<file path="src/rtl/fifo_arb_pkg.sv">
`default_nettype none
// ============================================================================
// Module   : fifo_arb_pkg
// Purpose  : Shared definitions for the FIFO write arbiter.
//            - Default constants for requester count, data width and the
//              length of the FIFO-clear phase.
//            - Controller state encoding.
//            - Helper for index/counter widths that stay legal when N = 1.
// Ports    : none (package)
// Revision : 1.0 - initial release
// ============================================================================
package fifo_arb_pkg;

    localparam int C_N_REQ       = 4;
    localparam int C_DW          = 8;
    localparam int C_INIT_CYCLES = 4;

    typedef enum logic [1:0] {
        ST_IDLE = 2'd0,
        ST_CLR  = 2'd1,
        ST_RUN  = 2'd2
    } state_t;

    // Width needed to hold values 0..n-1. Never returns 0.
    function automatic int idx_w(input int n);
        return (n > 1) ? $clog2(n) : 1;
    endfunction

endpackage
`default_nettype wire

</file>
<file path="src/rtl/fifo_arbiter_if.sv">
`default_nettype none
// ============================================================================
// Module   : fifo_arbiter_if
// Purpose  : Bus bundle between the FIFO write arbiter and its environment.
// Ports    : init, request[N_REQ], DATA_IN[N_REQ*DW], FULL, EMPTY, rd_req
//            (towards arbiter); grant[N_REQ], WRITE, DATA_OUT[DW], read,
//            fifo_clr (from arbiter); grant_cnt[N_REQ*8] only when
//            FIFO_ARB_STATS_EN is defined.
//            Modport slave = arbiter side, master = environment side.
// Revision : 1.0 - initial release
// ============================================================================
interface fifo_arbiter_if
    import fifo_arb_pkg::*;
#(
    parameter int N_REQ = C_N_REQ,
    parameter int DW    = C_DW
);
    logic                  init;
    logic [N_REQ-1:0]      request;
    logic [N_REQ*DW-1:0]   DATA_IN;
    logic                  FULL;
    logic                  EMPTY;
    logic                  rd_req;
    logic [N_REQ-1:0]      grant;
    logic                  WRITE;
    logic [DW-1:0]         DATA_OUT;
    logic                  read;
    logic                  fifo_clr;
`ifdef FIFO_ARB_STATS_EN
    logic [N_REQ*8-1:0]    grant_cnt;

    modport slave (
        input  init, request, DATA_IN, FULL, EMPTY, rd_req,
        output grant, WRITE, DATA_OUT, read, fifo_clr, grant_cnt
    );
    modport master (
        output init, request, DATA_IN, FULL, EMPTY, rd_req,
        input  grant, WRITE, DATA_OUT, read, fifo_clr, grant_cnt
    );
`else
    modport slave (
        input  init, request, DATA_IN, FULL, EMPTY, rd_req,
        output grant, WRITE, DATA_OUT, read, fifo_clr
    );
    modport master (
        output init, request, DATA_IN, FULL, EMPTY, rd_req,
        input  grant, WRITE, DATA_OUT, read, fifo_clr
    );
`endif
endinterface
`default_nettype wire

</file>
<file path="src/rtl/fifo_arbiter_rr_pick.sv">
`default_nettype none
// ============================================================================
// Module   : rr_pick
// Purpose  : Combinational round-robin picker. Scans the request vector
//            starting at index ptr_i, wrapping from N-1 to 0, and returns
//            the first asserted request as a one-hot vector.
// Ports    : req_i[N]  - request vector
//            ptr_i[PW] - index with highest priority (must be < N)
//            win_o[N]  - one-hot winner, all zero when no request
// Revision : 1.0 - initial release
// ============================================================================
module rr_pick #(
    parameter int N  = 4,
    parameter int PW = 2
) (
    input  logic [N-1:0]  req_i,
    input  logic [PW-1:0] ptr_i,
    output logic [N-1:0]  win_o
);

    always_comb begin
        logic          found;
        logic [PW-1:0] idx;
        win_o = '0;
        found = 1'b0;
        idx   = '0;
        for (int off = 0; off < N; off++) begin
            idx = PW'((int'(ptr_i) + off) % N);
            if (!found && req_i[idx]) begin
                win_o[idx] = 1'b1;
                found      = 1'b1;
            end
        end
    end

endmodule
`default_nettype wire

</file>
<file path="src/rtl/fifo_arbiter.sv">
`default_nettype none
// ============================================================================
// Module   : fifo_arbiter
// Purpose  : Round-robin write arbiter in front of a FIFO with a timed
//            clear phase. IDLE -> CLR (fifo_clr for INIT_CYCLES cycles)
//            -> RUN while init is high; init low returns to IDLE at once.
//            In RUN one requester is granted per cycle when FULL is low,
//            and a read strobe is issued for rd_req & !EMPTY. All strobes
//            are registered (one-cycle latency).
// Ports    : CLK   - clock, rising edge
//            RESET - asynchronous, active-low reset
//            bus   - fifo_arbiter_if.slave (see interface header)
// Option   : FIFO_ARB_STATS_EN adds bus.grant_cnt, one 8-bit saturating
//            grant counter per requester, cleared in CLR and by reset.
// Revision : 1.0 - initial release
// ============================================================================
module fifo_arbiter
    import fifo_arb_pkg::*;
#(
    parameter int N_REQ       = C_N_REQ,
    parameter int DW          = C_DW,
    parameter int INIT_CYCLES = C_INIT_CYCLES
) (
    input  logic           CLK,
    input  logic           RESET,
    fifo_arbiter_if.slave  bus
);

    localparam int PW = idx_w(N_REQ);
    localparam int CW = idx_w(INIT_CYCLES);

    state_t           state_q, state_d;
    logic [CW-1:0]    clr_cnt_q, clr_cnt_d;
    logic [PW-1:0]    ptr_q, ptr_d;
    logic [N_REQ-1:0] grant_q, grant_d;
    logic             write_q, write_d;
    logic [DW-1:0]    data_q, data_d;
    logic             read_q, read_d;
    logic             clr_q, clr_d;

    logic             run_en;
    logic [N_REQ-1:0] pick_req;
    logic [N_REQ-1:0] win;
    logic [PW-1:0]    win_idx;
    logic [DW-1:0]    win_data;

    // Arbitration only happens when staying in RUN with room downstream,
    // so a stalled or leaving cycle never moves the pointer.
    assign run_en   = (state_q == ST_RUN) && (state_d == ST_RUN);
    assign pick_req = (run_en && !bus.FULL) ? bus.request : '0;

    rr_pick #(
        .N  (N_REQ),
        .PW (PW)
    ) u_pick (
        .req_i (pick_req),
        .ptr_i (ptr_q),
        .win_o (win)
    );

    // Winner index and its data slice.
    always_comb begin
        win_idx  = '0;
        win_data = '0;
        for (int i = 0; i < N_REQ; i++) begin
            if (win[i]) begin
                win_idx  = PW'(i);
                win_data = bus.DATA_IN[i*DW +: DW];
            end
        end
    end

    always_comb begin
        state_d   = state_q;
        clr_cnt_d = clr_cnt_q;
        case (state_q)
            ST_IDLE: begin
                if (bus.init) begin
                    state_d   = ST_CLR;
                    clr_cnt_d = '0;
                end
            end
            ST_CLR: begin
                if (!bus.init) begin
                    state_d = ST_IDLE;
                end else if (clr_cnt_q == CW'(INIT_CYCLES - 1)) begin
                    state_d = ST_RUN;
                end else begin
                    clr_cnt_d = clr_cnt_q + CW'(1);
                end
            end
            ST_RUN: begin
                if (!bus.init) begin
                    state_d = ST_IDLE;
                end
            end
            default: state_d = ST_IDLE;
        endcase

        grant_d = win;
        write_d = |win;
        read_d  = run_en && bus.rd_req && !bus.EMPTY;
        clr_d   = (state_d == ST_CLR);

        // Data is forced to zero outside RUN and held on idle RUN cycles.
        if (!run_en) begin
            data_d = '0;
        end else if (write_d) begin
            data_d = win_data;
        end else begin
            data_d = data_q;
        end

        ptr_d = ptr_q;
        if (write_d) begin
            ptr_d = (win_idx == PW'(N_REQ - 1)) ? '0 : win_idx + PW'(1);
        end
    end

    always_ff @(posedge CLK or negedge RESET) begin
        if (!RESET) begin
            state_q   <= ST_IDLE;
            clr_cnt_q <= '0;
            ptr_q     <= '0;
            grant_q   <= '0;
            write_q   <= 1'b0;
            data_q    <= '0;
            read_q    <= 1'b0;
            clr_q     <= 1'b0;
        end else begin
            state_q   <= state_d;
            clr_cnt_q <= clr_cnt_d;
            ptr_q     <= ptr_d;
            grant_q   <= grant_d;
            write_q   <= write_d;
            data_q    <= data_d;
            read_q    <= read_d;
            clr_q     <= clr_d;
        end
    end

    assign bus.grant    = grant_q;
    assign bus.WRITE    = write_q;
    assign bus.DATA_OUT = data_q;
    assign bus.read     = read_q;
    assign bus.fifo_clr = clr_q;

`ifdef FIFO_ARB_STATS_EN
    logic [N_REQ*8-1:0] grant_cnt_q;

    always_ff @(posedge CLK or negedge RESET) begin
        if (!RESET) begin
            grant_cnt_q <= '0;
        end else if (state_d == ST_CLR) begin
            grant_cnt_q <= '0;
        end else begin
            for (int i = 0; i < N_REQ; i++) begin
                if (grant_d[i] && (grant_cnt_q[i*8 +: 8] != 8'hFF)) begin
                    grant_cnt_q[i*8 +: 8] <= grant_cnt_q[i*8 +: 8] + 8'd1;
                end
            end
        end
    end

    assign bus.grant_cnt = grant_cnt_q;
`endif

endmodule
`default_nettype wire

</file>
<file path="src/flat_wrapper.sv">
// flat-port wrapper written by rule: the top's interface ports become plain ports
module fifo_arbiter_flat import fifo_arb_pkg::*;
#(
    parameter int N_REQ       = C_N_REQ,
    parameter int DW          = C_DW,
    parameter int INIT_CYCLES = C_INIT_CYCLES
)
  (CLK, RESET, bus_init, bus_request, bus_DATA_IN, bus_FULL, bus_EMPTY, bus_rd_req, bus_grant, bus_WRITE, bus_DATA_OUT, bus_read, bus_fifo_clr);
  fifo_arbiter_if #(.N_REQ(N_REQ), .DW(DW)) bus_i ();
  input  logic CLK;
  input  logic RESET;
  input wire logic [$bits(bus_i.init)-1:0] bus_init;
  input wire logic [$bits(bus_i.request)-1:0] bus_request;
  input wire logic [$bits(bus_i.DATA_IN)-1:0] bus_DATA_IN;
  input wire logic [$bits(bus_i.FULL)-1:0] bus_FULL;
  input wire logic [$bits(bus_i.EMPTY)-1:0] bus_EMPTY;
  input wire logic [$bits(bus_i.rd_req)-1:0] bus_rd_req;
  output wire logic [$bits(bus_i.grant)-1:0] bus_grant;
  output wire logic [$bits(bus_i.WRITE)-1:0] bus_WRITE;
  output wire logic [$bits(bus_i.DATA_OUT)-1:0] bus_DATA_OUT;
  output wire logic [$bits(bus_i.read)-1:0] bus_read;
  output wire logic [$bits(bus_i.fifo_clr)-1:0] bus_fifo_clr;
  assign bus_i.init = bus_init;
  assign bus_i.request = bus_request;
  assign bus_i.DATA_IN = bus_DATA_IN;
  assign bus_i.FULL = bus_FULL;
  assign bus_i.EMPTY = bus_EMPTY;
  assign bus_i.rd_req = bus_rd_req;
  assign bus_grant = bus_i.grant;
  assign bus_WRITE = bus_i.WRITE;
  assign bus_DATA_OUT = bus_i.DATA_OUT;
  assign bus_read = bus_i.read;
  assign bus_fifo_clr = bus_i.fifo_clr;
  fifo_arbiter #(.N_REQ(N_REQ), .DW(DW), .INIT_CYCLES(INIT_CYCLES)) u_core (.CLK(CLK), .RESET(RESET), .bus(bus_i));
endmodule
</file>
<file path="config.mk">
export PLATFORM = asap7
export DESIGN_NAME = fifo_arbiter_flat
export DESIGN_NICKNAME = d
export VERILOG_FILES = /design/src/rtl/fifo_arb_pkg.sv /design/src/rtl/fifo_arbiter_if.sv /design/src/rtl/fifo_arbiter_rr_pick.sv /design/src/rtl/fifo_arbiter.sv /design/src/flat_wrapper.sv
export SDC_FILE = /design/constraint.sdc
export NUM_CORES = 1
export LEC_CHECK = 0
export BUFFER_PORTS_ARGS = -buffer_cell BUFx2_ASAP7_75t_R
export CORE_AREA = 3 3 9.3 9.5
export CORNER = BC
export CTS_CLUSTER_SIZE = 28
export DETAILED_ROUTE_END_ITERATION = 16
export DIE_AREA = 0 0 12.3 12.5
export GPL_TIMING_DRIVEN = 0
export MAX_ROUTING_LAYER = M5
export PLACE_DENSITY = 0.76
export SLEW_MARGIN = 40
export SYNTH_ARGS = -nofsm -noshare
export SYNTH_HDL_FRONTEND = slang
export SYNTH_SLANG_ARGS = --single-unit
</file>
<file path="constraint.sdc">
# times in ps, capacitances in fF
create_clock -name CLK -period 270 [get_ports CLK]
set_input_delay 0 -clock CLK [delete_from_list [all_inputs] [get_ports CLK]]
set_output_delay 0 -clock CLK [all_outputs]
set_load 5 [all_outputs]
</file>
==> results of run 1 <==
## what timing repair did
item / CTS / global route
setup buffers: 0 / 0
endpoints found under the hold margin: 36 / 0
hold buffers: 33 / 0
## state kept, by name, summed over array words and instances (netlist names)
| signal | cells |
|---|---|
| u_core.bus.DATA_OUT | 8 |
| u_core.bus.grant | 4 |
| u_core.clr_cnt_q | 2 |
| u_core.ptr_q | 2 |
| u_core.bus.WRITE | 1 |
| u_core.bus.fifo_clr | 1 |
| u_core.bus.read | 1 |
| u_core.state_q | 1 |
## placed cells by master, fill, tap and decap left out, types with 2 or more instances in the layout
cell / count
NOR2x1_ASAP7_75t_R: 4
AO32x1_ASAP7_75t_R: 2
AO222x2_ASAP7_75t_R: 3
NAND2x1_ASAP7_75t_R: 14
AO21x1_ASAP7_75t_R: 5
AND2x2_ASAP7_75t_R: 4
OA21x2_ASAP7_75t_R: 13
OR3x1_ASAP7_75t_R: 4
BUFx3_ASAP7_75t_R: 2
OR2x2_ASAP7_75t_R: 2
NOR3x2_ASAP7_75t_R: 2
AND3x1_ASAP7_75t_R: 5
AO221x1_ASAP7_75t_R: 6
AO22x1_ASAP7_75t_R: 5
INVx1_ASAP7_75t_R: 21
BUFx6f_ASAP7_75t_R: 2
BUFx2_ASAP7_75t_R: 94
TIEHIx1_ASAP7_75t_R: 20
AOI211x1_ASAP7_75t_R: 2
DFFASRHQNx1_ASAP7_75t_R: 20
## worst min-delay path by stage
stage               slack (ps)                     end     start
floorplan                  -17  u_core.bus.DATA_OUT[0]     RESET
global placement             9  u_core.bus.DATA_OUT[1]     RESET
detailed placement          10  u_core.bus.DATA_OUT[1]     RESET
CTS                          1     u_core.clr_cnt_q[0]  bus_init
global route                 1     u_core.clr_cnt_q[0]  bus_init
finish                       1     u_core.clr_cnt_q[0]  bus_init
## power groups by stage
stage               clock [mW]  combinational (mW)  sequential, mW
detailed placement           0               0.105           0.105
global placement             0               0.102           0.105
floorplan                    0              0.0763           0.104
CTS                     0.0550               0.114           0.103
global route            0.0586               0.120           0.104
finish                  0.0549               0.115           0.103
## stage by stage
step	utilization (%)	total power [mW]
CTS	70.2	0.272
detailed placement	63.3	0.210
floorplan	-	0.181
global route	70.2	0.282
finish	70.2	0.272
global placement	63.3	0.207
## per-layer routing
layer | vias to the layer above | track usage (%) | part of all wire, %
M2 | 915 | 7.51 | 31
M3 | 107 | 8.95 | 46
M5 | 0 | 3.07 | 13
M4 | 41 | 1.46 | 9.4
M1 | 647 | - | -
M7 | - | - | 0
M6 | 0 | - | 0
## area by class of cell
cell class | count | area (µm²)
buffer | 8 | 0.991
clock buffer | 3 | 0.219
clock inverter | 1 | 0.0729
fill | 207 | 11.6
inverter | 21 | 0.919
multi-input combinational | 79 | 8.82
sequential | 20 | 7.58
tap | 46 | 1.34
tie | 20 | 0.875
timing repair buffer | 89 | 6.49
## synth_stat cells
cell type and n:
BUFx3_ASAP7_75t_R 2, NAND2x1_ASAP7_75t_R 14, AO222x2_ASAP7_75t_R 3, BUFx2_ASAP7_75t_R 2
AND2x2_ASAP7_75t_R 4, OR3x1_ASAP7_75t_R 4, DFFASRHQNx1_ASAP7_75t_R 20, BUFx12f_ASAP7_75t_R 1
OA211x2_ASAP7_75t_R 1, OAI21x1_ASAP7_75t_R 1, AND4x1_ASAP7_75t_R 1, AOI211x1_ASAP7_75t_R 2
OR4x1_ASAP7_75t_R 1, INVx1_ASAP7_75t_R 21, OR2x2_ASAP7_75t_R 2, AND3x1_ASAP7_75t_R 5
AO221x1_ASAP7_75t_R 6, AND3x2_ASAP7_75t_R 1, NOR2x2_ASAP7_75t_R 1, OAI22x1_ASAP7_75t_R 1
NOR3x2_ASAP7_75t_R 2, TIEHIx1_ASAP7_75t_R 1, BUFx4f_ASAP7_75t_R 1, AO21x1_ASAP7_75t_R 5
OA21x2_ASAP7_75t_R 13, NOR2x1_ASAP7_75t_R 4, BUFx6f_ASAP7_75t_R 2, OR2x4_ASAP7_75t_R 1
AO22x1_ASAP7_75t_R 5, AO32x1_ASAP7_75t_R 2
## critical path, stage by stage, from the launching register on
cell	delay (ps)
DFFASRHQNx1_ASAP7_75t_R	58
AND2x2_ASAP7_75t_R	27
OA211x2_ASAP7_75t_R	31
OR3x1_ASAP7_75t_R	24
BUFx6f_ASAP7_75t_R	15
NOR3x2_ASAP7_75t_R	17
BUFx12f_ASAP7_75t_R	19
AO21x1_ASAP7_75t_R	13
OA21x2_ASAP7_75t_R	16
BUFx2_ASAP7_75t_R	12
## cell families (layout without fill, tap and decap cells)
| kind of cell | count (synthesis) | in the layout | synth area share, % |
|---|---|---|---|
| AND/OR/NAND/NOR | 40 | 40 | 22.0 |
| other | 1 | 20 | 0.238 |
| flip-flops | 20 | 20 | 41.3 |
| AO/OA/AOI/OAI | 39 | 39 | 26.1 |
| buffers and inverters | 29 | 122 | 10.4 |
==> impl_summary.md, run 1 <==
Run status
The flow ran to the end, and the final reports show no timing, DRC or antenna violations.

Setup path
The endpoint identified for the worst register-to-register timing path is u_core.bus.DATA_OUT[5]. The maximum fanout encountered on the critical timing path is 10. The worst setup path is launched from a flip-flop. The internal reg-to-reg setup slack is 23 ps. The critical path ends at u_core.bus.DATA_OUT[5]. The required time of the critical path is roughly 300 ps. The critical path startpoint is u_core.bus.fifo_clr.

The data arrival time of the critical path is 271 ps. STA classifies the critical path endpoint as a flip-flop. The depth of the most critical reg-to-reg path is 9.

The startpoint of the worst register-to-register path is u_core.bus.fifo_clr. The type of the worst setup path is flip-flop to flip-flop.

GRT
The via count of the first global-routing pass came to roughly 1.7k. The pin count of the biggest net entering global routing is 21. The total grt overflow is 0. The combined global-route utilization of all metal layers is between 5 and 6%. The first global-routing pass estimated 848 µm of wire.

STA
The maximum clock frequency is 4050 MHz. The final critical path takes up 91.5% of the cycle. At the pin with the least slew margin, the transition time is 67.1 ps. The shortest clock period the worst path allows after layout is 247 ps. The final critical-path setup slack is 22.9 ps. The number of endpoints failing setup at the final stage is 0. Setup repair after global routing left no endpoint under its margin. The number of endpoints with negative hold slack in the final report came to 0. The final-report max-slew violation count is 0. The maximum clock skew at final layout is about 3 ps. After routing, the total negative slack on setup checks comes to 0 ps. The worst pin sits at a relative slew slack of 79.0%. The minimum hold slack is just under 1 ps.

Power
The cell leakage power is between 15 and 20 nW. The share of total power dissipated in the clock network is 20.1%. The share of total power dissipated in combinational logic is 42.1%.

The internal portion of the total power is between 0.15 and 0.2 mW. The largest voltage drop on the vdd net is 3.01 mV. Power spread over the standard cell area amounts to 9980 mW/mm². Sequential cells account for 37.8% of the total power. Net switching is approximately two fifths of the power. The total net switching power is 0.106 mW.

Synthesis
Summing the sequential cell areas from Yosys gives 41.3% of the chip area. The fraction of post-synthesis cell area in the top cell type by area is 41.3%. Counting distinct cell types in the post-synthesis netlist gives 30. The largest total area in the synthesized netlist belongs to DFFASRHQNx1_ASAP7_75t_R. The mean instance size in the synthesized netlist is 0.142 µm².

The cell area after technology mapping is 18.4 µm². The number of register bits inferred by synthesis is 20. For this run, the number of Yosys warnings is 1. The number of cells produced by synthesis is ~130. By area the synthesized netlist is led by DFFASRHQNx1_ASAP7_75t_R (41%), OA21x2_ASAP7_75t_R (7.2%), NAND2x1_ASAP7_75t_R (6.7%), INVx1_ASAP7_75t_R (5.0%), AO221x1_ASAP7_75t_R (4.8%).

Floorplanning
The floorplan step set the die width to 12.3 µm. In this run the vertical extent of the chip is 12.5 µm. The number of top-level pins is 57. The die footprint is 154 µm². The total area inside the core boundary comes to 38.9 µm². The placement row count is 23. For this configuration, the core starts out at a cell density of 47.2%.

Placement
The count of buffers inserted at the top-level ports is 56. Routability-driven placement finished with a final weighted congestion of about 0.53. In this run, placement finished with an instance count of 250. Summing all placed instances gives a cell area of 24.6 µm². The placed wire-length estimate is 446 µm.

Prior to clock tree synthesis, the placed netlist has a worst setup slack of 42.8 ps.

Min path
The worst hold path class is input port to flip-flop. Counting instances, the worst hold path has a depth of 4.

Finish
The finished layout holds 287 standard cells, fillers aside. The area growth from synthesis to layout is 48.8%. The fraction of final layout cells with drive strength greater than 1 is between 50% and 60%.

The post-route cell area is 27.3 µm². For this run, the post-layout net count is 284. 0 antenna diodes ended up in the layout.

CTS
In this run the number of H-tree levels came out at 1. The clock latency on the worst-skew pair is 36 ps. TritonCTS built the clock tree. The number of sinks handled by clock tree synthesis is 20. The clock transition at the register clock pins on the worst setup and hold paths after CTS is 28 ps. No sink is reached through more buffers than the 2 on the longest clock path.

Clock tree synthesis selected as its root buffer the cell BUFx2_ASAP7_75t_R. The number of gates resized after cts is 0. The number of clock buffers added by TritonCTS is 3.

Drt
The M3 routed wirelength is 260 µm. After the first detailed-routing iteration, the DRC count stood at 50. The wire length after detailed routing is 563 µm. The post-route antenna net violation count is 0.

The first TritonRoute pass finished after 2 iterations. The detailed router placed approximately 1.7k vias in this run. The routed wire length on M4 is 53 µm. The wire length the detailed router placed on M2 is 174 µm. The routed wirelength normalized by instance count is a little under 2 µm. The remaining routing DRC violations is 0. The mean number of vias per cell is 5.96.

Run
The count of maximum capacitance violations is 0.
Note: power is estimated with default switching activity, not from simulation.
==> run 2: changes to the inputs <==
--- a/config.mk
+++ b/config.mk
@@ -5,15 +5,16 @@
 export SDC_FILE = /design/constraint.sdc
 export NUM_CORES = 1
 export LEC_CHECK = 0
+export ABC_AREA = 1
 export BUFFER_PORTS_ARGS = -buffer_cell BUFx2_ASAP7_75t_R
-export CORE_AREA = 3 3 9.3 9.5
+export CORE_AREA = 3 3 10.8 11
 export CORNER = BC
 export CTS_CLUSTER_SIZE = 28
 export DETAILED_ROUTE_END_ITERATION = 16
-export DIE_AREA = 0 0 12.3 12.5
+export DIE_AREA = 0 0 13.8 14
 export GPL_TIMING_DRIVEN = 0
 export MAX_ROUTING_LAYER = M5
-export PLACE_DENSITY = 0.76
+export PLACE_DENSITY = 0.72
 export SLEW_MARGIN = 40
 export SYNTH_ARGS = -nofsm -noshare
 export SYNTH_HDL_FRONTEND = slang
==> run 2 against run 1 <==
Effect of this change: the run now ends with negative setup slack unresolved; non-clock buffer count is 49 higher; global-route usage rose by 0.42 points; clock power is 0.9% lower; worst hold slack better by 0.26 ps; synthesized cell count increased by 71%; total power increased to 6.1 times the previous value; final cell count increased by 53%; first-iteration DRC count rose by 14%; count of clock-buffer cells in the layout is the same; critical path type unchanged.
==> impl_summary.md, run 2 <==
Synthesis
After technology mapping, the gate count stands at 220. The largest area contributor in the synthesized netlist is DFFASRHQNx1_ASAP7_75t_R. A synthesized cell averages around 0.13 µm². The dominant cell by count in the synthesized netlist is INVx1_ASAP7_75t_R. Sorting the synthesized cells by area gives the leading types as DFFASRHQNx1_ASAP7_75t_R (26%), NAND3x2_ASAP7_75t_R (11%), INVx1_ASAP7_75t_R (10%), NAND2x2_ASAP7_75t_R (8.6%), OAI22x1_ASAP7_75t_R (8.1%). The cell area after technology mapping is ~29 µm². The yosys synthesis warning count is 1.

The synthesized netlist devotes approximately 20% of its cell area to compound gates. Summing the areas of all fa, ha and maj instances in the mapped netlist gives 0% of the synthesized area. After Yosys synthesis, and, or, nand and nor cells account for 39.1% of the synthesized area. The flip-flop cell with the highest count after synthesis is DFFASRHQNx1_ASAP7_75t_R. The main combinational cell family by area after synthesis is simple AND/OR/NAND/NOR gates. The share of async-settable or async-resettable flops after synthesis is 100%. The fraction of post-synthesis cell area in the top cell type by area is 26.2%. After synthesis, the netlist uses 26 different library cells.

In the synthesized netlist, the cells that appear most often are INVx1_ASAP7_75t_R (67), DFFASRHQNx1_ASAP7_75t_R (20), NOR2x1_ASAP7_75t_R (20), NAND2x2_ASAP7_75t_R (17), OAI22x1_ASAP7_75t_R (16). After synthesis the netlist holds a flip-flop and latch count of 20. Sequential cells were found to cover a little over a quarter of the synthesized design area. The xor-xnor portion of the synthesized cell area is 0%.

Floorplanning
57 I/O pins were placed. The floorplan step defined a core boundary enclosing slightly below 60 µm². The die is between 10 and 15 µm tall. The placement row count is 28. The width of the die is 13.8 µm. Once the floorplan was initialized, standard cells occupied slightly below 50% of the core. The die footprint is 193 µm².

CTS
The H-tree depth is 1. The buffer levels on the longest clock path is 2. The clock buffer count from CTS is 3. The clock tree from TritonCTS is built. Clock-pin slew was measured on the worst setup and hold paths at approximately 28 ps.

The tree is rooted in a BUFx2_ASAP7_75t_R. The later pin in the worst-skew pair is clocked with a latency of 35 ps. The number of sinks handled by clock tree synthesis is 20.

Finish
The number of nets in the final layout is roughly 430. The antenna diode count is 0. In the final layout, the share of cells above drive strength 1 is between 50% and 60%. The area growth from synthesis to final layout is 47.1%. The most common library cell in the layout ignoring fill and taps is BUFx2_ASAP7_75t_R.

The filler cells instantiated in the layout total 292. The number of flip-flops in the largest register is 8. Summing all non-filler instances in the final layout gives an area of 42.6 µm².

The library cells used most frequently in the layout, excluding fill and tap cells, are BUFx2_ASAP7_75t_R (127), INVx1_ASAP7_75t_R (65), DFFASRHQNx1_ASAP7_75t_R (20), TIEHIx1_ASAP7_75t_R (20), NOR2x1_ASAP7_75t_R (18).

Drt
After the first detailed-routing iteration, the DRC count stood at 57. The count of nets left with antenna violations once routing finished came out at 0. The routed layout has between 2k and 2.5k vias.

The M3 routed wirelength is 358 µm. The detailed router put a total of 221 µm of wire on M2. The remaining routing DRC violations is 0. Routed signal wires occupy layers up through M5. Wire segments on M4 add up to 98 µm in the final route. Dividing the detail-routed wire length by the instance count gives 1.64 µm. The first-pass detailed-route iteration total is 2. The mean number of vias per cell is about 5.3. Wires add up to 719 µm.

Setup path
The data arrival time of the critical path is roughly 300 ps. For this run, the slowest stage of the critical path takes 53 ps. The timing endpoint of the critical path is u_core.bus.DATA_OUT[3]. In this run the worst setup path begins at u_core.bus.fifo_clr.

The capturing point of the worst reg2reg path is u_core.bus.DATA_OUT[3]. The required time of the critical path is 293 ps. The worst register-to-register path begins at u_core.bus.fifo_clr. The internal reg-to-reg setup slack is -9 ps.

The kind of end point of the critical path is a flip-flop. On the critical path, the stage with the largest delay is an instance of DFFASRHQNx1_ASAP7_75t_R. Walking the worst path, the cells encountered are NAND2x2 -> NOR3x2 -> BUFx12f -> AO21x1 -> NAND2x2 -> NOR2x2 -> NOR2x1 -> NAND3x1 -> NOR2x1 -> NOR2x1 -> BUFx6f -> OAI22x1 -> NOR2x1 -> NAND2x2. The worst setup path is launched from a flip-flop. The buffer and inverter count on the worst path is 2.

The depth of the most critical reg-to-reg path is 14. The maximum fanout encountered on the critical timing path is 9. The critical path in this run is classified as flip-flop to flip-flop.

In this design, the critical path's most frequently occurring cell is NOR2x1_ASAP7_75t_R. In this run the number of cells on the critical path is 14. The cell family contributing the most delay on the critical path is simple AND/OR/NAND/NOR gates.

STA
The final critical-path setup slack is -9.17 ps. Setup repair after global routing could not meet its margin everywhere. The final-report max-slew violation count was 0. Timing would allow up to 3580 MHz. The maximum clock skew at final layout is 2.94 ps. The number of endpoints failing setup at the final stage is 11. The share of the clock period used by the worst path after layout is 103%.

In this run the tightest slew margin relative to its limit is around three quarters. The worst path in the final design needs a cycle of 279 ps, including I/O delays and setup. For the pin with the worst max-slew slack, the measured transition is 84.1 ps.

Adding up every negative setup slack in the final design gives -78.2 ps. The number of endpoints with negative hold slack in the final report is 0.

Placement
Once detailed placement completed, the half-perimeter wirelength came to ~520 µm. The congestion estimate from routability-driven global placement came to 0.588. In this run the cell area measured after placement is 35.6 µm². In this run the tool buffered the top-level ports with 56 buffer cells.

GRT
Entering global routing, the biggest net connects 21 pins. The total grt overflow is 0. The via count of the first global-routing pass came to 2360.

Global routing consumed, over all layers together, under 10% of the routing resources. The first global-routing pass estimated 1.16 mm of wire.

Min path
The worst hold path class is input port to flip-flop.

Run
The tool flagged a number of max-cap violations equal to 0.

Power
In this run the static leakage power is 22.9 nW. The ratio of total power to cell area is 38900 mW/mm². IR analysis of the VDD net gives a maximum drop of 13.8 mV.

The total power of the final layout is 1.66 mW.

Run status
The checks that failed: negative setup slack. The flow ran to the end, but the final reports show violations.
-- run 2: cell count changes after synthesis, moves of 5 or more --
cell / delta
AO221x1_ASAP7_75t_R: -6
AO22x1_ASAP7_75t_R: -5
AOI21x1_ASAP7_75t_R: +8
INVx1_ASAP7_75t_R: +46
NAND2x1_ASAP7_75t_R: -8
NAND2x2_ASAP7_75t_R: +17
NAND3x2_ASAP7_75t_R: +11
NOR2x1_ASAP7_75t_R: +16
NOR2x2_ASAP7_75t_R: +7
OA21x2_ASAP7_75t_R: -11
OAI21x1_ASAP7_75t_R: +11
OAI22x1_ASAP7_75t_R: +15
-- run 2: routing by layer --
layer	GRT usage, %	vias up
M6	-	0
M7	-	-
M2	7.68	1236
M3	9.98	93
M5	1.82	0
M4	3.02	28
M1	-	960
-- run 2: how the worst min path moves through the flow --
stage	from	end	slack (ps)	depth (start not counted)
2_1_floorplan	RESET	u_core.bus.DATA_OUT[0]	-17	0
3_3_place_gp	RESET	u_core.bus.DATA_OUT[2]	11	1
3_5_place_dp	RESET	u_core.bus.DATA_OUT[5]	10	1
4_1_cts	bus_DATA_IN[10]	u_core.bus.DATA_OUT[2]	0.02	6
5_1_grt	bus_DATA_IN[13]	u_core.bus.DATA_OUT[5]	0.8	6
6_report	bus_DATA_IN[11]	u_core.bus.DATA_OUT[3]	1	6
-- run 2: timing repair --
action	4_1_cts	5_1_grt
hold buffers	66	1
resized for setup	8	1
hold endpoints to repair	31	1
pin swaps	8	9
setup buffers	12	3
endpoints found under the setup margin	11	12
cloned	2	0
-- run 2: through the flow --
| stage | setup slack, ps | cells | hold slack, ps | utilization [%] |
|---|---|---|---|---|
| 6_report | -9.17 | 439 | 1.22 | 72.4 |
| 5_1_grt | -20.4 | 439 | 0.849 | 72.4 |
| 4_1_cts | -8.49 | 435 | 0.0233 | 71.8 |
| 3_5_place_dp | -24.1 | 351 | 10.5 | 60.6 |
| 3_3_place_gp | -20.4 | 351 | 10.7 | 60.6 |
| 2_1_floorplan | -4.62 | 239 | -16.9 | - |
-- run 2: worst reg2reg max path, stage delays in order, from the launching register on --
cell and delay [ps]:
DFFASRHQNx1_ASAP7_75t_R 53, NAND2x2_ASAP7_75t_R 19, NOR3x2_ASAP7_75t_R 17, BUFx12f_ASAP7_75t_R 19
AO21x1_ASAP7_75t_R 22, NAND2x2_ASAP7_75t_R 13, NOR2x2_ASAP7_75t_R 12, NOR2x1_ASAP7_75t_R 12
NAND3x1_ASAP7_75t_R 14, NOR2x1_ASAP7_75t_R 12, NOR2x1_ASAP7_75t_R 15, BUFx6f_ASAP7_75t_R 21
OAI22x1_ASAP7_75t_R 16, NOR2x1_ASAP7_75t_R 13, NAND2x2_ASAP7_75t_R 10
-- run 2: final cells by class --
| cell class | instances | area (µm²) | area share (%) |
|---|---|---|---|
| multi-input combinational | 122 | 17.1 | 40.2 |
| timing repair buffer | 140 | 10.7 | 25.0 |
| sequential | 20 | 7.58 | 17.8 |
| inverter | 71 | 3.34 | 7.85 |
| tap | 56 | 1.63 | 3.84 |
| buffer | 6 | 1.06 | 2.50 |
| tie | 20 | 0.875 | 2.06 |
| clock buffer | 3 | 0.219 | 0.514 |
| clock inverter | 1 | 0.0729 | 0.171 |
-- run 2: where the power goes --
group / internal, mW / total [mW] / switching (mW)
clock network: 0.0173 / 0.0544 / 0.0371
registers: 0.185 / 0.203 / 0.0176
logic: 0.568 / 1.40 / 0.831
-- run 2: kinds of logic (layout without fill, tap and decap cells) --
logic type,count (synthesis),in the layout
other,1,20
buffers and inverters,77,221
AO/OA/AOI/OAI,46,46
flip-flops,20,20
AND/OR/NAND/NOR,76,76
==> run 3: changes to the inputs <==
--- a/config.mk
+++ b/config.mk
@@ -7,15 +7,17 @@
 export LEC_CHECK = 0
 export ABC_AREA = 1
 export BUFFER_PORTS_ARGS = -buffer_cell BUFx2_ASAP7_75t_R
-export CORE_AREA = 3 3 10.8 11
+export CORE_AREA = 3 3 10.4 10.6
 export CORNER = BC
 export CTS_CLUSTER_SIZE = 28
 export DETAILED_ROUTE_END_ITERATION = 16
-export DIE_AREA = 0 0 13.8 14
+export DIE_AREA = 0 0 13.4 13.6
 export GPL_TIMING_DRIVEN = 0
 export MAX_ROUTING_LAYER = M5
-export PLACE_DENSITY = 0.72
+export PLACE_DENSITY = 0.73
 export SLEW_MARGIN = 40
 export SYNTH_ARGS = -nofsm -noshare
 export SYNTH_HDL_FRONTEND = slang
+export SYNTH_HIERARCHICAL = 1
+export SYNTH_MINIMUM_KEEP_SIZE = 0
 export SYNTH_SLANG_ARGS = --single-unit
==> run 3 against run 2 <==
Effect of this change: clock skew barely moved; via count shrank 5.5%; sequential power fell by 42%; routed wire length shrank 4.5%; utilization up 0.78 points; setup slack worse by 16 ps; synthesized area decreased by 9.9%; the flow finishes with violations (negative hold slack, negative setup slack); sequential cell count is the same; highest routed layer unchanged.
==> impl_summary.md, run 3 <==
Synthesis
The sequential fraction of the synthesis area is 29.1%. The number of different library cells used by synthesis comes to 24. In the post-synthesis netlist, the cell with the most instances is INVx1_ASAP7_75t_R.

By count the netlist is led by INVx1_ASAP7_75t_R (45), NAND2x1_ASAP7_75t_R (40), OAI21x1_ASAP7_75t_R (30), DFFASRHQNx1_ASAP7_75t_R (20), NOR2x1_ASAP7_75t_R (14). The share of synthesized area in the top cell type comes to 29.1%. Synthesis produced a netlist whose cell count is ~220.

The flip-flop cell with the highest count after synthesis is DFFASRHQNx1_ASAP7_75t_R. The number of register bits inferred by synthesis is 20. After synthesis, the mean cell area works out to 0.121 µm². The mapped netlist covers between 20 and 30 µm². Ranked by total cell area, the synthesized netlist is headed by DFFASRHQNx1_ASAP7_75t_R (29%), NAND2x1_ASAP7_75t_R (13%), OAI21x1_ASAP7_75t_R (13%), INVx1_ASAP7_75t_R (7.6%), NAND3x1_ASAP7_75t_R (6.2%). For this run, the number of Yosys warnings is 34. Of all flip-flops after synthesis, the portion carrying an async set or reset was 100%. The largest area contributor in the synthesized netlist is DFFASRHQNx1_ASAP7_75t_R.

Setup path
The critical path's most frequent cell is NOR2x2_ASAP7_75t_R. The required time of the critical path is 301 ps. Among all stages on the critical path, the largest delay is contributed by DFFASRHQNx1_ASAP7_75t_R. The data arrival time of the critical path is ~330 ps. The kind of end point of the critical path is a flip-flop. The startpoint of the worst register-to-register path is u_core/state_q[0]. The delay contributed by the slowest stage of the critical path is 54 ps. Traced cell by cell, the critical path runs through NAND3x2 -> INVx4 -> AND3x4 -> NOR2x2 -> NOR2x2 -> NAND2x2 -> NAND2x2 -> NOR2x2 -> BUFx3 -> NAND3x1 -> NAND2x2 -> NOR2x2 -> NAND2x2 -> NOR2x2 -> NAND2x1 -> OAI21x1.

The most critical setup path has its startpoint at u_core/state_q[0]. The internal reg-to-reg setup slack is -26 ps. The type of the worst setup path is flip-flop to flip-flop. The maximum fanout encountered on the critical timing path is 8. The category of the worst setup path launch point is a flip-flop.

Placement
The post-place setup slack is -88.0 ps. The placed wire-length estimate is 521 µm. Input and output buffers added on the ports amount to 56.

Routability-driven placement finished with a final weighted congestion of 0.563.

Finish
Summing all flip-flop and latch instances after layout gives 7.58 µm². The count of fill cells added during filler insertion is 292. The area of the multi-input gates is 16.6 µm².

The antenna diode count is 0. Leaving out fill and tap cells, the most frequent cells in the layout are BUFx2_ASAP7_75t_R (100), INVx1_ASAP7_75t_R (39), NAND2x1_ASAP7_75t_R (35). The number of nets in the final layout is 403. Leaving out fill and tap cells, the most frequent cell in the layout is BUFx2_ASAP7_75t_R. The number of flip-flops in the largest register is 8. The fraction of final layout cells with drive strength greater than 1 is 47.6%. Compared with the post-synthesis result, the final layout area differs by 50.3%.

CTS
The cell at the root of the clock tree is BUFx2_ASAP7_75t_R. The number of sinks handled by clock tree synthesis is 20. The clock tree from TritonCTS is built. The clock transition at the register clock pins on the worst setup and hold paths after CTS is ~25 ps. In this run the number of H-tree levels came out at 1.

The clock buffer count from CTS is 3. The clock passes through at most 2 buffers. The clock latency on the worst-skew pair is approximately 34 ps.

STA
Setup violations remaining at the end of the flow were counted as 11. After layout, the minimum clock period comes to 296 ps. The number of endpoints with negative hold slack in the final report came to 1.

The worst slew slack as a fraction of its limit is 79.2%. Setup repair after global routing could not meet its margin everywhere. The maximum clock skew at final layout is 2.95 ps. For the pin with the worst max-slew slack, the measured transition is 66.7 ps. Based on the critical path, the design can be clocked at up to approximately 3400 MHz. The final critical-path setup slack is -25.6 ps.

The minimum hold slack is -0.0172 ps. The share of the clock period used by the worst path after layout is 109%. The final-report max-slew violation count is 0.

GRT
The total grt overflow is 0. Entering global routing, the biggest net connects 21 pins. The global-route wire length before repair is between 1 and 1.5 mm. For this run, the total global-route usage over all layers was measured as 6.05%. The via count of the first global-routing pass is 2216.

Drt
Summing over every cut layer, the via total after detailed routing is roughly 2.2k. For this block, the routed nets add up to between 600 and 700 µm of wire. The first-pass detailed-route iteration total is 2. The routed wirelength normalized by instance count is 1.66 µm. The detailed router finished its first iteration with 28 violations. The count of nets left with antenna violations once routing finished came out at 0. For this run, design rule violations remaining after detail routing come to 0. In the routed layout, each cell is associated on average with a via count of 5.30.

Floorplanning
Once the floorplan was initialized, standard cells occupied 48.7% of the core. The placement row count is 27. The vertical die dimension is between 10 and 15 µm. between 50 and 60 I/O pins were placed. The standard cell core area is 53.5 µm². The die covers 182 µm². The width of the die is 13.4 µm.

Min path
The startpoint identified for the worst hold timing path is bus_DATA_IN[8]. The worst hold path belongs to the class input port to flip-flop.

Run status
The final reports fail on negative hold slack, negative setup slack. The flow ran to the end, but the final reports show violations.

Power
The ratio of total power to cell area is 16100 mW/mm². The cell leakage power is 23.8 nW. The total power of the final layout is ~0.63 mW. The largest voltage drop on the vdd net is 4.08 mV.

Run
The count of maximum capacitance violations is 0.
==> run 3: what timing repair did <==
item	CTS	global route
hold buffers	41	0
gates resized for setup	16	9
hold endpoints to repair	33	0
endpoints found under the setup margin	11	11
pin swaps	29	28
setup buffers	17	11
==> run 3: power breakdown <==
group	internal [mW]	switching, mW
combinational	0.191	0.276
clock	0.0152	0.0324
sequential	0.103	0.0137
==> run 3: through the flow <==
step / util [%] / cell area [µm²] / hold WS (ps) / instances / setup TNS [ps]
finish: 73.2 / 39.2 / -0.0172 / 413 / -250
CTS: 70.9 / 38.0 / 0.240 / 404 / -263
global placement: 61.2 / 32.8 / 9.88 / 345 / -854
floorplan: - / 27.1 / -16.9 / 235 / -576
global route: 73.2 / 39.2 / 1.14 / 413 / -381
detailed placement: 61.2 / 32.8 / 10.2 / 345 / -875
==> run 3: final cells by class <==
class                      instances  area share (%)
tap                               54            4.02
timing repair buffer             125            24.7
inverter                          48            5.92
buffer                             3           0.819
sequential                        20            19.4
multi-input combinational        140            42.4
clock buffer                       3           0.558
tie                               20            2.23
==> run 3: layer usage <==
layer | track usage (%) | wire (µm) | vias up
M7 | - | 0 | -
M6 | - | 0 | 0
M5 | 2.96 | 67 | 0
M4 | 2.28 | 85 | 32
M3 | 9.44 | 331 | 100
M2 | 8.06 | 202 | 1131
M1 | - | - | 927
==> run 3: cell families (layout without fill, tap and decap cells) <==
family	Yosys count	after routing	synth area share, %
simple gates	91	91	37.5
compound gates	48	48	21.5
xor+xnor	1	1	0.671
other cells	1	20	0.168
flops	20	20	29.1
buf+inv	55	179	11.1
==> run 3: worst paths after layout <==
path / depth (start not counted) / to
max: 16 / u_core/bus.DATA_OUT[2]
min: 5 / u_core/bus.DATA_OUT[0]
max reg2reg: 16 / u_core/bus.DATA_OUT[2]
min reg2reg: 1 / u_core/ptr_q[1]
max in group asynchronous: 4 / u_core/bus.DATA_OUT[7]
min in group asynchronous: 4 / u_core/bus.DATA_OUT[4]
==> run 3: critical path, delay by kind of cell (launching register included) <==
kind | cells | cell delay, ps
simple gates | 13 | 197
buf+inv | 2 | 26
compound gates | 1 | 9
flops | 1 | 54
